### config.mk
export PLATFORM = ihp-sg13g2
export DESIGN_NAME = issue_queue_mw_flat
export DESIGN_NICKNAME = d
export VERILOG_FILES = /design/src/rtl/issue_queue_mw_pkg.sv /design/src/rtl/issue_queue_mw_if.sv /design/src/rtl/issue_queue_mw_age_select.sv /design/src/rtl/issue_queue_mw.sv /design/src/flat_wrapper.sv
export SDC_FILE = /design/constraint.sdc
export NUM_CORES = 2
export LEC_CHECK = 0
export ABC_AREA = 1
export BUFFER_PORTS_ARGS = -buffer_cell sg13g2_buf_4
export CAP_MARGIN = 20
export CORE_MARGIN = 35
export CORE_UTILIZATION = 40
export CTS_BUF_LIST = sg13g2_buf_8 sg13g2_buf_16
export DETAILED_ROUTE_END_ITERATION = 7
export GPL_ROUTABILITY_DRIVEN = 0
export PLACE_DENSITY = 0.59
export RECOVER_POWER = 100
export SYNTH_ARGS = -nofsm -noshare
export SYNTH_HDL_FRONTEND = slang
export SYNTH_HIERARCHICAL = 1
export SYNTH_SLANG_ARGS = --single-unit
### constraint.sdc
create_clock -name clk_i -period 4.9 [get_ports clk_i]
set_input_delay 0.245 -clock clk_i [delete_from_list [all_inputs] [get_ports clk_i]]
set_output_delay 0.245 -clock clk_i [all_outputs]
set_load 0.02 [all_outputs]
### src/rtl/issue_queue_mw_pkg.sv
// rtl/issue_queue_mw_pkg.sv - shared sizes and entry record for the multi-issue reservation station
// Purpose: default geometry constants and the per-entry storage record.
// Ports: none (package).
package issue_queue_mw_pkg;

   localparam int ENTRIES   = 8;
   localparam int ISSUE_W   = 2;
   localparam int NUM_FU    = 4;
   localparam int NUM_CDB   = 4;
   localparam int TAG_W     = 5;
   localparam int DATA_W    = 16;
   localparam int SB_W      = 3;
   localparam int PAYLOAD_W = 48;
   localparam int FU_W      = $clog2(NUM_FU);

   // One reservation-station slot; the valid bit lives outside so it can be reset cheaply.
   typedef struct packed {
      logic [TAG_W-1:0]     src1_tag;
      logic                 src1_rdy;
      logic [DATA_W-1:0]    src1_data;
      logic [TAG_W-1:0]     src2_tag;
      logic                 src2_rdy;
      logic [DATA_W-1:0]    src2_data;
      logic [FU_W-1:0]      fu;
      logic                 wait_sb;
      logic [SB_W-1:0]      sb_id;
      logic [PAYLOAD_W-1:0] payload;
   } iq_entry_t;

endpackage

### src/rtl/issue_queue_mw_if.sv
// rtl/issue_queue_mw_if.sv - enqueue, wakeup, FU back-pressure and issue bundle
// Purpose: groups every non-clock/reset signal of issue_queue_mw.
// Ports: master = rename/CDB/FU side (drives *_i), slave = the queue (drives *_o).
interface issue_queue_mw_if
   import issue_queue_mw_pkg::*;
#(
   parameter int ENTRIES_P   = ENTRIES,
   parameter int ISSUE_W_P   = ISSUE_W,
   parameter int NUM_FU_P    = NUM_FU,
   parameter int NUM_CDB_P   = NUM_CDB,
   parameter int TAG_W_P     = TAG_W,
   parameter int DATA_W_P    = DATA_W,
   parameter int SB_W_P      = SB_W,
   parameter int PAYLOAD_W_P = PAYLOAD_W
) ();
   localparam int FU_W_L  = $clog2(NUM_FU_P);
   localparam int CNT_W_L = $clog2(ENTRIES_P + 1);

   logic                             flush_i;
   logic                             enq_v_i;
   logic                             enq_ready_o;
   logic [TAG_W_P-1:0]               enq_src1_tag_i;
   logic                             enq_src1_rdy_i;
   logic [DATA_W_P-1:0]              enq_src1_data_i;
   logic [TAG_W_P-1:0]               enq_src2_tag_i;
   logic                             enq_src2_rdy_i;
   logic [DATA_W_P-1:0]              enq_src2_data_i;
   logic [FU_W_L-1:0]                enq_fu_i;
   logic                             enq_wait_sb_i;
   logic [SB_W_P-1:0]                enq_sb_id_i;
   logic [PAYLOAD_W_P-1:0]           enq_payload_i;
   logic [NUM_CDB_P-1:0]             cdb_v_i;
   logic [NUM_CDB_P*TAG_W_P-1:0]     cdb_tag_i;
   logic [NUM_CDB_P*DATA_W_P-1:0]    cdb_data_i;
   logic                             sb_clr_v_i;
   logic [SB_W_P-1:0]                sb_clr_id_i;
   logic [NUM_FU_P-1:0]              fu_ready_i;
   logic [ISSUE_W_P-1:0]             iss_v_o;
   logic [ISSUE_W_P*FU_W_L-1:0]      iss_fu_o;
   logic [ISSUE_W_P*DATA_W_P-1:0]    iss_src1_o;
   logic [ISSUE_W_P*DATA_W_P-1:0]    iss_src2_o;
   logic [ISSUE_W_P*PAYLOAD_W_P-1:0] iss_payload_o;
   logic [CNT_W_L-1:0]               count_o;

   modport master (
      output flush_i, enq_v_i, enq_src1_tag_i, enq_src1_rdy_i, enq_src1_data_i,
             enq_src2_tag_i, enq_src2_rdy_i, enq_src2_data_i, enq_fu_i, enq_wait_sb_i,
             enq_sb_id_i, enq_payload_i, cdb_v_i, cdb_tag_i, cdb_data_i,
             sb_clr_v_i, sb_clr_id_i, fu_ready_i,
      input  enq_ready_o, iss_v_o, iss_fu_o, iss_src1_o, iss_src2_o, iss_payload_o, count_o
   );

   modport slave (
      input  flush_i, enq_v_i, enq_src1_tag_i, enq_src1_rdy_i, enq_src1_data_i,
             enq_src2_tag_i, enq_src2_rdy_i, enq_src2_data_i, enq_fu_i, enq_wait_sb_i,
             enq_sb_id_i, enq_payload_i, cdb_v_i, cdb_tag_i, cdb_data_i,
             sb_clr_v_i, sb_clr_id_i, fu_ready_i,
      output enq_ready_o, iss_v_o, iss_fu_o, iss_src1_o, iss_src2_o, iss_payload_o, count_o
   );

endinterface

### src/rtl/issue_queue_mw_age_select.sv
// rtl/issue_queue_mw_age_select.sv - age matrix and multi-slot oldest-ready picker
// Purpose: tracks relative age of all slots and grants up to ISSUE_W_P entries per cycle.
// Ports: clk_i/reset_i; flush_i clears ages; enq_i/enq_oh_i mark the newly written slot;
//        ready_i/entry_fu_i describe candidates; fu_ready_i masks FUs; grant_o one-hot per slot.
module issue_age_select #(
   parameter int ENTRIES_P = 8,
   parameter int ISSUE_W_P = 2,
   parameter int NUM_FU_P  = 4,
   parameter int FU_W_L    = $clog2(NUM_FU_P)
) (
   input  logic                                 clk_i,
   input  logic                                 reset_i,
   input  logic                                 flush_i,
   input  logic                                 enq_i,
   input  logic [ENTRIES_P-1:0]                 enq_oh_i,
   input  logic [ENTRIES_P-1:0]                 ready_i,
   input  logic [ENTRIES_P-1:0][FU_W_L-1:0]     entry_fu_i,
   input  logic [NUM_FU_P-1:0]                  fu_ready_i,
   output logic [ISSUE_W_P-1:0][ENTRIES_P-1:0]  grant_o
);

   // older_q[i][j] = 1 means entry i is older than entry j.
   logic [ENTRIES_P-1:0] older_q [ENTRIES_P];
   logic [ENTRIES_P-1:0] older_d [ENTRIES_P];
   logic [ENTRIES_P-1:0] taken;
   logic [ENTRIES_P-1:0] cand;
   logic [NUM_FU_P-1:0]  fu_used;
   logic                 blocked;

   // A new entry is younger than everyone: clear its row, set its column.
   // Stale bits against empty slots are harmless; they are rewritten when those slots fill.
   always_comb begin
      for (int i = 0; i < ENTRIES_P; i++) begin
         older_d[i] = older_q[i];
         for (int j = 0; j < ENTRIES_P; j++) begin
            if (enq_i && enq_oh_i[i]) begin
               older_d[i][j] = 1'b0;
            end else if (enq_i && enq_oh_i[j]) begin
               older_d[i][j] = 1'b1;
            end
         end
         if (flush_i) begin
            older_d[i] = '0;
         end
      end
   end

   always_ff @(posedge clk_i or posedge reset_i) begin
      if (reset_i) begin
         for (int i = 0; i < ENTRIES_P; i++) begin
            older_q[i] <= '0;
         end
      end else begin
         for (int i = 0; i < ENTRIES_P; i++) begin
            older_q[i] <= older_d[i];
         end
      end
   end

   // Each slot removes earlier winners and their FUs, then takes the candidate nobody
   // else in the candidate set is older than.
   always_comb begin
      grant_o = '0;
      taken   = '0;
      fu_used = '0;
      cand    = '0;
      blocked = 1'b0;
      for (int k = 0; k < ISSUE_W_P; k++) begin
         for (int i = 0; i < ENTRIES_P; i++) begin
            cand[i] = ready_i[i] & ~taken[i] & fu_ready_i[entry_fu_i[i]] & ~fu_used[entry_fu_i[i]];
         end
         for (int i = 0; i < ENTRIES_P; i++) begin
            blocked = 1'b0;
            for (int j = 0; j < ENTRIES_P; j++) begin
               if (cand[j] && older_q[j][i]) begin
                  blocked = 1'b1;
               end
            end
            if (cand[i] && !blocked) begin
               grant_o[k][i] = 1'b1;
            end
         end
         taken = taken | grant_o[k];
         for (int i = 0; i < ENTRIES_P; i++) begin
            if (grant_o[k][i]) begin
               fu_used[entry_fu_i[i]] = 1'b1;
            end
         end
      end
   end

endmodule

### src/rtl/issue_queue_mw.sv
// rtl/issue_queue_mw.sv - multi-issue age-ordered reservation station
// Purpose: holds renamed instructions, wakes operands from CDBs and store-buffer clears,
//          and issues up to ISSUE_W_P oldest ready entries per cycle with FU back-pressure.
// Ports: clk_i, reset_i (async, active-high); iq = slave side of issue_queue_mw_if
//        (enqueue, CDB snoop, store-buffer clear, fu_ready, registered issue slots, count).
module issue_queue_mw
   import issue_queue_mw_pkg::*;
#(
   parameter int ENTRIES_P   = ENTRIES,
   parameter int ISSUE_W_P   = ISSUE_W,
   parameter int NUM_FU_P    = NUM_FU,
   parameter int NUM_CDB_P   = NUM_CDB,
   parameter int TAG_W_P     = TAG_W,
   parameter int DATA_W_P    = DATA_W,
   parameter int SB_W_P      = SB_W,
   parameter int PAYLOAD_W_P = PAYLOAD_W
) (
   input  logic               clk_i,
   input  logic               reset_i,
   issue_queue_mw_if.slave    iq
);
   localparam int FU_W_L = $clog2(NUM_FU_P);
   localparam int CNT_W  = $clog2(ENTRIES_P + 1);
   localparam logic [CNT_W-1:0] FULL_CNT = CNT_W'(ENTRIES_P);

   iq_entry_t                               ent_q [ENTRIES_P];
   iq_entry_t                               ent_d [ENTRIES_P];
   iq_entry_t                               enq_ent;
   logic [ENTRIES_P-1:0]                    valid_q, valid_d;
   logic [ENTRIES_P-1:0]                    ready, free_oh, sel;
   logic [ENTRIES_P-1:0][FU_W_L-1:0]        ent_fu;
   logic [ISSUE_W_P-1:0][ENTRIES_P-1:0]     grant;
   logic                                    enq_acc;
   logic [CNT_W-1:0]                        count_q, count_d, sel_cnt;
   logic                                    enq_ready_q, enq_ready_d;
   logic [ISSUE_W_P-1:0]                    iss_v_q, iss_v_d;
   logic [ISSUE_W_P-1:0][FU_W_L-1:0]        iss_fu_q, iss_fu_d;
   logic [ISSUE_W_P-1:0][DATA_W_P-1:0]      iss_src1_q, iss_src1_d;
   logic [ISSUE_W_P-1:0][DATA_W_P-1:0]      iss_src2_q, iss_src2_d;
   logic [ISSUE_W_P-1:0][PAYLOAD_W_P-1:0]   iss_pl_q, iss_pl_d;

   // Flush overrides enqueue; enq_ready is the registered full flag, never bypassed by issue.
   assign enq_acc = iq.enq_v_i & enq_ready_q & ~iq.flush_i;

   // Lowest free slot: scanning downwards lets the lowest index overwrite.
   always_comb begin
      free_oh = '0;
      for (int i = ENTRIES_P - 1; i >= 0; i--) begin
         if (!valid_q[i]) begin
            free_oh    = '0;
            free_oh[i] = 1'b1;
         end
      end
   end

   // Readiness uses registered state only, so wakeups take effect one cycle later.
   always_comb begin
      ready  = '0;
      ent_fu = '0;
      for (int i = 0; i < ENTRIES_P; i++) begin
         ready[i]  = valid_q[i] & ent_q[i].src1_rdy & ent_q[i].src2_rdy & ~ent_q[i].wait_sb;
         ent_fu[i] = ent_q[i].fu;
      end
   end

   // Incoming entry with same-cycle CDB bypass; descending scan makes the lowest bus win.
   always_comb begin
      enq_ent.src1_tag  = iq.enq_src1_tag_i;
      enq_ent.src1_rdy  = iq.enq_src1_rdy_i;
      enq_ent.src1_data = iq.enq_src1_data_i;
      enq_ent.src2_tag  = iq.enq_src2_tag_i;
      enq_ent.src2_rdy  = iq.enq_src2_rdy_i;
      enq_ent.src2_data = iq.enq_src2_data_i;
      enq_ent.fu        = iq.enq_fu_i;
      enq_ent.wait_sb   = iq.enq_wait_sb_i;
      enq_ent.sb_id     = iq.enq_sb_id_i;
      enq_ent.payload   = iq.enq_payload_i;
      for (int b = NUM_CDB_P - 1; b >= 0; b--) begin
         if (!iq.enq_src1_rdy_i && iq.cdb_v_i[b] &&
             iq.cdb_tag_i[b*TAG_W_P +: TAG_W_P] == iq.enq_src1_tag_i) begin
            enq_ent.src1_rdy  = 1'b1;
            enq_ent.src1_data = iq.cdb_data_i[b*DATA_W_P +: DATA_W_P];
         end
         if (!iq.enq_src2_rdy_i && iq.cdb_v_i[b] &&
             iq.cdb_tag_i[b*TAG_W_P +: TAG_W_P] == iq.enq_src2_tag_i) begin
            enq_ent.src2_rdy  = 1'b1;
            enq_ent.src2_data = iq.cdb_data_i[b*DATA_W_P +: DATA_W_P];
         end
      end
   end

   // Per-entry next state: wakeup, store-buffer clear, issue invalidate, enqueue, flush.
   always_comb begin
      for (int i = 0; i < ENTRIES_P; i++) begin
         ent_d[i]   = ent_q[i];
         valid_d[i] = valid_q[i] & ~sel[i];
         for (int b = NUM_CDB_P - 1; b >= 0; b--) begin
            if (!ent_q[i].src1_rdy && iq.cdb_v_i[b] &&
                iq.cdb_tag_i[b*TAG_W_P +: TAG_W_P] == ent_q[i].src1_tag) begin
               ent_d[i].src1_rdy  = 1'b1;
               ent_d[i].src1_data = iq.cdb_data_i[b*DATA_W_P +: DATA_W_P];
            end
            if (!ent_q[i].src2_rdy && iq.cdb_v_i[b] &&
                iq.cdb_tag_i[b*TAG_W_P +: TAG_W_P] == ent_q[i].src2_tag) begin
               ent_d[i].src2_rdy  = 1'b1;
               ent_d[i].src2_data = iq.cdb_data_i[b*DATA_W_P +: DATA_W_P];
            end
         end
         if (ent_q[i].wait_sb && iq.sb_clr_v_i && ent_q[i].sb_id == iq.sb_clr_id_i) begin
            ent_d[i].wait_sb = 1'b0;
         end
         if (enq_acc && free_oh[i]) begin
            ent_d[i]   = enq_ent;
            valid_d[i] = 1'b1;
         end
         if (iq.flush_i) begin
            valid_d[i] = 1'b0;
         end
      end
   end

   issue_age_select #(
      .ENTRIES_P (ENTRIES_P),
      .ISSUE_W_P (ISSUE_W_P),
      .NUM_FU_P  (NUM_FU_P)
   ) u_age_select (
      .clk_i      (clk_i),
      .reset_i    (reset_i),
      .flush_i    (iq.flush_i),
      .enq_i      (enq_acc),
      .enq_oh_i   (free_oh),
      .ready_i    (ready),
      .entry_fu_i (ent_fu),
      .fu_ready_i (iq.fu_ready_i),
      .grant_o    (grant)
   );

   always_comb begin
      sel     = '0;
      sel_cnt = '0;
      for (int k = 0; k < ISSUE_W_P; k++) begin
         sel = sel | grant[k];
      end
      for (int i = 0; i < ENTRIES_P; i++) begin
         sel_cnt = sel_cnt + CNT_W'(sel[i]);
      end
      count_d     = iq.flush_i ? '0 : (count_q + CNT_W'(enq_acc) - sel_cnt);
      enq_ready_d = (count_d < FULL_CNT);
   end

   // Issue registers: one-hot grant mux; empty or flushed slots carry all zeros.
   always_comb begin
      iss_v_d    = '0;
      iss_fu_d   = '0;
      iss_src1_d = '0;
      iss_src2_d = '0;
      iss_pl_d   = '0;
      for (int k = 0; k < ISSUE_W_P; k++) begin
         for (int i = 0; i < ENTRIES_P; i++) begin
            if (grant[k][i] && !iq.flush_i) begin
               iss_v_d[k]    = 1'b1;
               iss_fu_d[k]   = ent_q[i].fu;
               iss_src1_d[k] = ent_q[i].src1_data;
               iss_src2_d[k] = ent_q[i].src2_data;
               iss_pl_d[k]   = ent_q[i].payload;
            end
         end
      end
   end

   always_ff @(posedge clk_i or posedge reset_i) begin
      if (reset_i) begin
         valid_q     <= '0;
         count_q     <= '0;
         enq_ready_q <= 1'b0;
         iss_v_q     <= '0;
         iss_fu_q    <= '0;
         iss_src1_q  <= '0;
         iss_src2_q  <= '0;
         iss_pl_q    <= '0;
      end else begin
         valid_q     <= valid_d;
         count_q     <= count_d;
         enq_ready_q <= enq_ready_d;
         iss_v_q     <= iss_v_d;
         iss_fu_q    <= iss_fu_d;
         iss_src1_q  <= iss_src1_d;
         iss_src2_q  <= iss_src2_d;
         iss_pl_q    <= iss_pl_d;
      end
   end

   // Entry contents are qualified by valid_q, so they need no reset.
   always_ff @(posedge clk_i) begin
      ent_q <= ent_d;
   end

   assign iq.enq_ready_o   = enq_ready_q;
   assign iq.count_o       = count_q;
   assign iq.iss_v_o       = iss_v_q;
   assign iq.iss_fu_o      = iss_fu_q;
   assign iq.iss_src1_o    = iss_src1_q;
   assign iq.iss_src2_o    = iss_src2_q;
   assign iq.iss_payload_o = iss_pl_q;

endmodule
### src/flat_wrapper.sv
// flat-port wrapper written by rule: the top's interface ports become plain ports
module issue_queue_mw_flat import issue_queue_mw_pkg::*;
#(
   parameter int ENTRIES_P   = ENTRIES,
   parameter int ISSUE_W_P   = ISSUE_W,
   parameter int NUM_FU_P    = NUM_FU,
   parameter int NUM_CDB_P   = NUM_CDB,
   parameter int TAG_W_P     = TAG_W,
   parameter int DATA_W_P    = DATA_W,
   parameter int SB_W_P      = SB_W,
   parameter int PAYLOAD_W_P = PAYLOAD_W
)
  (clk_i, reset_i, iq_flush_i, iq_enq_v_i, iq_enq_src1_tag_i, iq_enq_src1_rdy_i, iq_enq_src1_data_i, iq_enq_src2_tag_i, iq_enq_src2_rdy_i, iq_enq_src2_data_i, iq_enq_fu_i, iq_enq_wait_sb_i, iq_enq_sb_id_i, iq_enq_payload_i, iq_cdb_v_i, iq_cdb_tag_i, iq_cdb_data_i, iq_sb_clr_v_i, iq_sb_clr_id_i, iq_fu_ready_i, iq_enq_ready_o, iq_iss_v_o, iq_iss_fu_o, iq_iss_src1_o, iq_iss_src2_o, iq_iss_payload_o, iq_count_o);
  issue_queue_mw_if #(.ENTRIES_P(ENTRIES_P), .ISSUE_W_P(ISSUE_W_P), .NUM_FU_P(NUM_FU_P), .NUM_CDB_P(NUM_CDB_P), .TAG_W_P(TAG_W_P), .DATA_W_P(DATA_W_P), .SB_W_P(SB_W_P), .PAYLOAD_W_P(PAYLOAD_W_P)) iq_i ();
  input  logic clk_i;
  input  logic reset_i;
  input wire logic [$bits(iq_i.flush_i)-1:0] iq_flush_i;
  input wire logic [$bits(iq_i.enq_v_i)-1:0] iq_enq_v_i;
  input wire logic [$bits(iq_i.enq_src1_tag_i)-1:0] iq_enq_src1_tag_i;
  input wire logic [$bits(iq_i.enq_src1_rdy_i)-1:0] iq_enq_src1_rdy_i;
  input wire logic [$bits(iq_i.enq_src1_data_i)-1:0] iq_enq_src1_data_i;
  input wire logic [$bits(iq_i.enq_src2_tag_i)-1:0] iq_enq_src2_tag_i;
  input wire logic [$bits(iq_i.enq_src2_rdy_i)-1:0] iq_enq_src2_rdy_i;
  input wire logic [$bits(iq_i.enq_src2_data_i)-1:0] iq_enq_src2_data_i;
  input wire logic [$bits(iq_i.enq_fu_i)-1:0] iq_enq_fu_i;
  input wire logic [$bits(iq_i.enq_wait_sb_i)-1:0] iq_enq_wait_sb_i;
  input wire logic [$bits(iq_i.enq_sb_id_i)-1:0] iq_enq_sb_id_i;
  input wire logic [$bits(iq_i.enq_payload_i)-1:0] iq_enq_payload_i;
  input wire logic [$bits(iq_i.cdb_v_i)-1:0] iq_cdb_v_i;
  input wire logic [$bits(iq_i.cdb_tag_i)-1:0] iq_cdb_tag_i;
  input wire logic [$bits(iq_i.cdb_data_i)-1:0] iq_cdb_data_i;
  input wire logic [$bits(iq_i.sb_clr_v_i)-1:0] iq_sb_clr_v_i;
  input wire logic [$bits(iq_i.sb_clr_id_i)-1:0] iq_sb_clr_id_i;
  input wire logic [$bits(iq_i.fu_ready_i)-1:0] iq_fu_ready_i;
  output wire logic [$bits(iq_i.enq_ready_o)-1:0] iq_enq_ready_o;
  output wire logic [$bits(iq_i.iss_v_o)-1:0] iq_iss_v_o;
  output wire logic [$bits(iq_i.iss_fu_o)-1:0] iq_iss_fu_o;
  output wire logic [$bits(iq_i.iss_src1_o)-1:0] iq_iss_src1_o;
  output wire logic [$bits(iq_i.iss_src2_o)-1:0] iq_iss_src2_o;
  output wire logic [$bits(iq_i.iss_payload_o)-1:0] iq_iss_payload_o;
  output wire logic [$bits(iq_i.count_o)-1:0] iq_count_o;
  assign iq_i.flush_i = iq_flush_i;
  assign iq_i.enq_v_i = iq_enq_v_i;
  assign iq_i.enq_src1_tag_i = iq_enq_src1_tag_i;
  assign iq_i.enq_src1_rdy_i = iq_enq_src1_rdy_i;
  assign iq_i.enq_src1_data_i = iq_enq_src1_data_i;
  assign iq_i.enq_src2_tag_i = iq_enq_src2_tag_i;
  assign iq_i.enq_src2_rdy_i = iq_enq_src2_rdy_i;
  assign iq_i.enq_src2_data_i = iq_enq_src2_data_i;
  assign iq_i.enq_fu_i = iq_enq_fu_i;
  assign iq_i.enq_wait_sb_i = iq_enq_wait_sb_i;
  assign iq_i.enq_sb_id_i = iq_enq_sb_id_i;
  assign iq_i.enq_payload_i = iq_enq_payload_i;
  assign iq_i.cdb_v_i = iq_cdb_v_i;
  assign iq_i.cdb_tag_i = iq_cdb_tag_i;
  assign iq_i.cdb_data_i = iq_cdb_data_i;
  assign iq_i.sb_clr_v_i = iq_sb_clr_v_i;
  assign iq_i.sb_clr_id_i = iq_sb_clr_id_i;
  assign iq_i.fu_ready_i = iq_fu_ready_i;
  assign iq_enq_ready_o = iq_i.enq_ready_o;
  assign iq_iss_v_o = iq_i.iss_v_o;
  assign iq_iss_fu_o = iq_i.iss_fu_o;
  assign iq_iss_src1_o = iq_i.iss_src1_o;
  assign iq_iss_src2_o = iq_i.iss_src2_o;
  assign iq_iss_payload_o = iq_i.iss_payload_o;
  assign iq_count_o = iq_i.count_o;
  issue_queue_mw #(.ENTRIES_P(ENTRIES_P), .ISSUE_W_P(ISSUE_W_P), .NUM_FU_P(NUM_FU_P), .NUM_CDB_P(NUM_CDB_P), .TAG_W_P(TAG_W_P), .DATA_W_P(DATA_W_P), .SB_W_P(SB_W_P), .PAYLOAD_W_P(PAYLOAD_W_P)) u_core (.clk_i(clk_i), .reset_i(reset_i), .iq(iq_i));
endmodule
==> impl_results.md <==
- Status: finished with violations
- Failing checks: max-fanout violations
- Die ar.: approximately 390000 µm²
- Core footprint: 304000 µm²
- Antenna viol nets, final: 0
- Setup_tns: 0 ns
- Syn Inst Count: a little over 9000
- Synth Register Bits: around 1000
- Vias per cell: between 6 and 7
- Initial antenna violation count: 3
- Worst Tran Pin Value: ~1.2 ns
- CTS clk-pin slew, worst paths: 0.03 ns
- HP Class: in2reg
- Deepest clock path buffer count: 4
- Top Ports: about 370
- Final wirelength: a little over 400000 µm
- Mapped cell area: ~120000 µm²
- Worst Path Arrival: 4.77 ns
- P_leak: between 10000 and 15000 nW
- Final min period: around 4.5 ns
- Worst setup path class: reg2reg
- FMAX: about 220 MHz
- Seq/Total Area, Yosys: 0.406
- Final Hold Fails: 0
- WL Metal4: between 40000 and 50000 µm
- Share of Yosys cell area claimed by the top area cell type: 0.406
- Nets: 10786
- Worst setup SP type: flip-flop
- Period utilization: 0.911
- TritonCTS buffer count: 177
- Syn Area/Cell: between 10 and 15 µm²
- Final count of pins violating max slew: 0
- First-pass GRT wire length: ~570000 µm
- Slowest-stage cell, CP: nor2_1
- Drt pass-1 iters: 5
- Vias in the first global route: between 60000 and 70000
- Drt drc: 0
- H-tree depth: 5
- Dominant cells by area after synthesis: dfrbpq_1 (41%), o21ai_1 (14%), nand2_1 (7.5%)
- Metal3 Wirelength: ~190000 µm
- HPWL Detailed: approximately 340000 µm
- Die width: approximately 620 µm
- 1st-iter DRT viols: 6640
- Clock root cell: buf_16
- Largest net degree at the start of global routing: 17
- Worst vdd ir: approximately 6800 µV
- Via count: about 73000
- Post-CTS Setup Bufs: 0
- Row cnt: ~150
- Per-cell routed wire length: around 39 µm
- Power Dens Cells: ~180 nW/µm²
- Final setup viols: 0
- CP max stage delay: ~0.43 ns
- Synth cell types: 36
- Total track usage: 0.130
- Clock skew: 0.0262 ns
- Max-fanout violation count: 2
- Fraction of layout cells with a size suffix above 1: 0.0565
- Synth warn: 5
- Initial Utilization: 0.405
- Worst slew margin: 0.518
- Metal2 WL: approximately 170000 µm
- Clock sink total: between 1000 and 1500
- # Taps: 0
- I/O Buffers: around 370
- GRT Residual Overflow: 0
- Crit path required time: 5.20 ns
- Kind of end point of the critical path: flip-flop
- CTS tree: built
- Worst-skew pair later-pin latency: between 0.4 and 0.5 ns
- Area growth from synthesis to layout: 12.3%
- Hold_ws: approximately 0.12 ns
- CP max FO: 8
- Cell accounting for the most synthesized area: dfrbpq_1
- Maxcap violations: 0
- Fill cell count: around 19000
- Unrepaired setup endpoints after global routing: no
- Post-cts sizing count: 0
- Die span in y: roughly 620 µm
-- path summary, 6_finish.rpt --
| check | startpoint | end | slack, ns | cells after the start |
|---|---|---|---|---|
| worst max-delay path | u_core/ent_q[364] | u_core/iq.iss_payload_o[60] | 0.44 | 28 |
| max in group asynchronous | reset_i | u_core/iq.iss_payload_o[14] | 3.18 | 6 |
| min in group asynchronous | reset_i | u_core/u_age_select/older_q[15] | 0.31 | 2 |
| worst max register to register | u_core/ent_q[364] | u_core/iq.iss_payload_o[60] | 0.44 | 28 |
| worst min register to register | u_core/ent_q[507] | u_core/ent_q[507] | 0.29 | 2 |
| worst min-delay path | iq_sb_clr_v_i | u_core/ent_q[541] | 0.12 | 4 |
-- Yosys cell counts --
cell type  number
buf_16          8
nor4_2          7
buf_2         294
buf_4         129
inv_1         675
inv_4          29
nor4_1         70
nand3_1       171
and3_1          6
a21o_1         12
nand2_1      1277
nand4_1        63
and2_1          2
nor3_2         17
a22oi_1       402
nor2b_2         3
dfrbpq_1     1019
inv_2          71
nand2b_1       25
tiehi           1
nor2_1        739
nand2_2        61
nor2b_1        26
xor2_1         98
a21oi_2         2
nand3b_1        5
o21ai_1      1840
xnor2_1        66
buf_1         458
nor3_1        134
buf_8         105
nor2_2         67
and4_1          2
a221oi_1      268
inv_8           7
a21oi_1       980
-- report_power, final --
group          internal [W]  switching [W]
clock               0.00529        0.00275
combinational      0.000946        0.00201
sequential           0.0129       0.000749
-- stage by stage --
step	instances	power, W	utilization	instance area, µm²	setup slack, ns
floorplan	9922	0.0155	-	129000	1.41
global placement	10395	0.0165	0.433	131000	0.738
detailed placement	10395	0.0166	0.433	131000	0.655
CTS	10587	0.0246	0.460	140000	0.692
global route	10587	0.0254	0.455	138000	0.106
finish	10591	0.0247	0.455	138000	0.436
-- cell usage in the layout, fill, tap and decap left out, types with 171 or more instances in the layout --
master       n
buf_16     178
tiehi      784
o21ai_1   1840
a221oi_1   268
nand3_1    171
a21oi_1    981
nor2_1     757
buf_1     1248
inv_1      692
nand2_1   1285
a22oi_1    402
dfrbpq_1  1019
buf_4      198
-- critical path, delay by kind of cell (launching register included) --
family	cells	cell delay (ns)
and+or+nand+nor	17	2.45
buffers and inverters	6	1.21
AOI/OAI and AO/OA	5	0.45
DFF	1	0.21
-- what timing repair did --
action | in CTS | in global routing
hold endpoints to repair | 30 | 0
hold buffers | 14 | 0
endpoints found under the setup margin | 0 | 0
-- cells by family (layout without fill, tap and decap cells) --
| group | count (synthesis) | in the layout | share of synthesized area |
|---|---|---|---|
| DFF | 1019 | 1019 | 0.406 |
| and+or+nand+nor | 2675 | 2675 | 0.174 |
| buffers and inverters | 1776 | 2441 | 0.125 |
| AOI/OAI and AO/OA | 3504 | 3504 | 0.277 |
| xor gates and xnor gates | 164 | 164 | 0.0194 |
| other | 1 | 788 | 0.0000590 |
-- sequential cells by signal (all words and copies together) (netlist names) --
name	count
u_core/valid_q	8
u_core/iq.iss_src1_o	32
u_core/ent_fu	16
u_core/iq.iss_fu_o	4
u_core/iq.iss_payload_o	96
u_core/iq.iss_src2_o	32
u_core/iq.enq_ready_o	1
u_core/u_age_select/older_q	56
u_core/iq.count_o	4
u_core/iq.iss_v_o	2
u_core/ent_q	768
-- final cells by class --
cell class,count,area [µm²],area share
Antenna cell,4,21.8,0.000158
Clock buffer,178,8070,0.0584
Inverter,782,4570,0.0331
Multi-Input combinational cell,6343,57500,0.416
Sequential cell,1019,49900,0.361
Tie cell,784,5690,0.0412
Timing Repair Buffer,1481,12400,0.0894
-- layer usage --
layer / vias up / GRT usage / share of wire
Metal4: 215 / 0.0205 / 0.10
Metal5: - / 0.00131 / 0.0069
Metal3: 4491 / 0.222 / 0.47
Metal1: 34148 / - / -
Metal2: 33788 / 0.284 / 0.42
(Power assumes the default switching activity.)
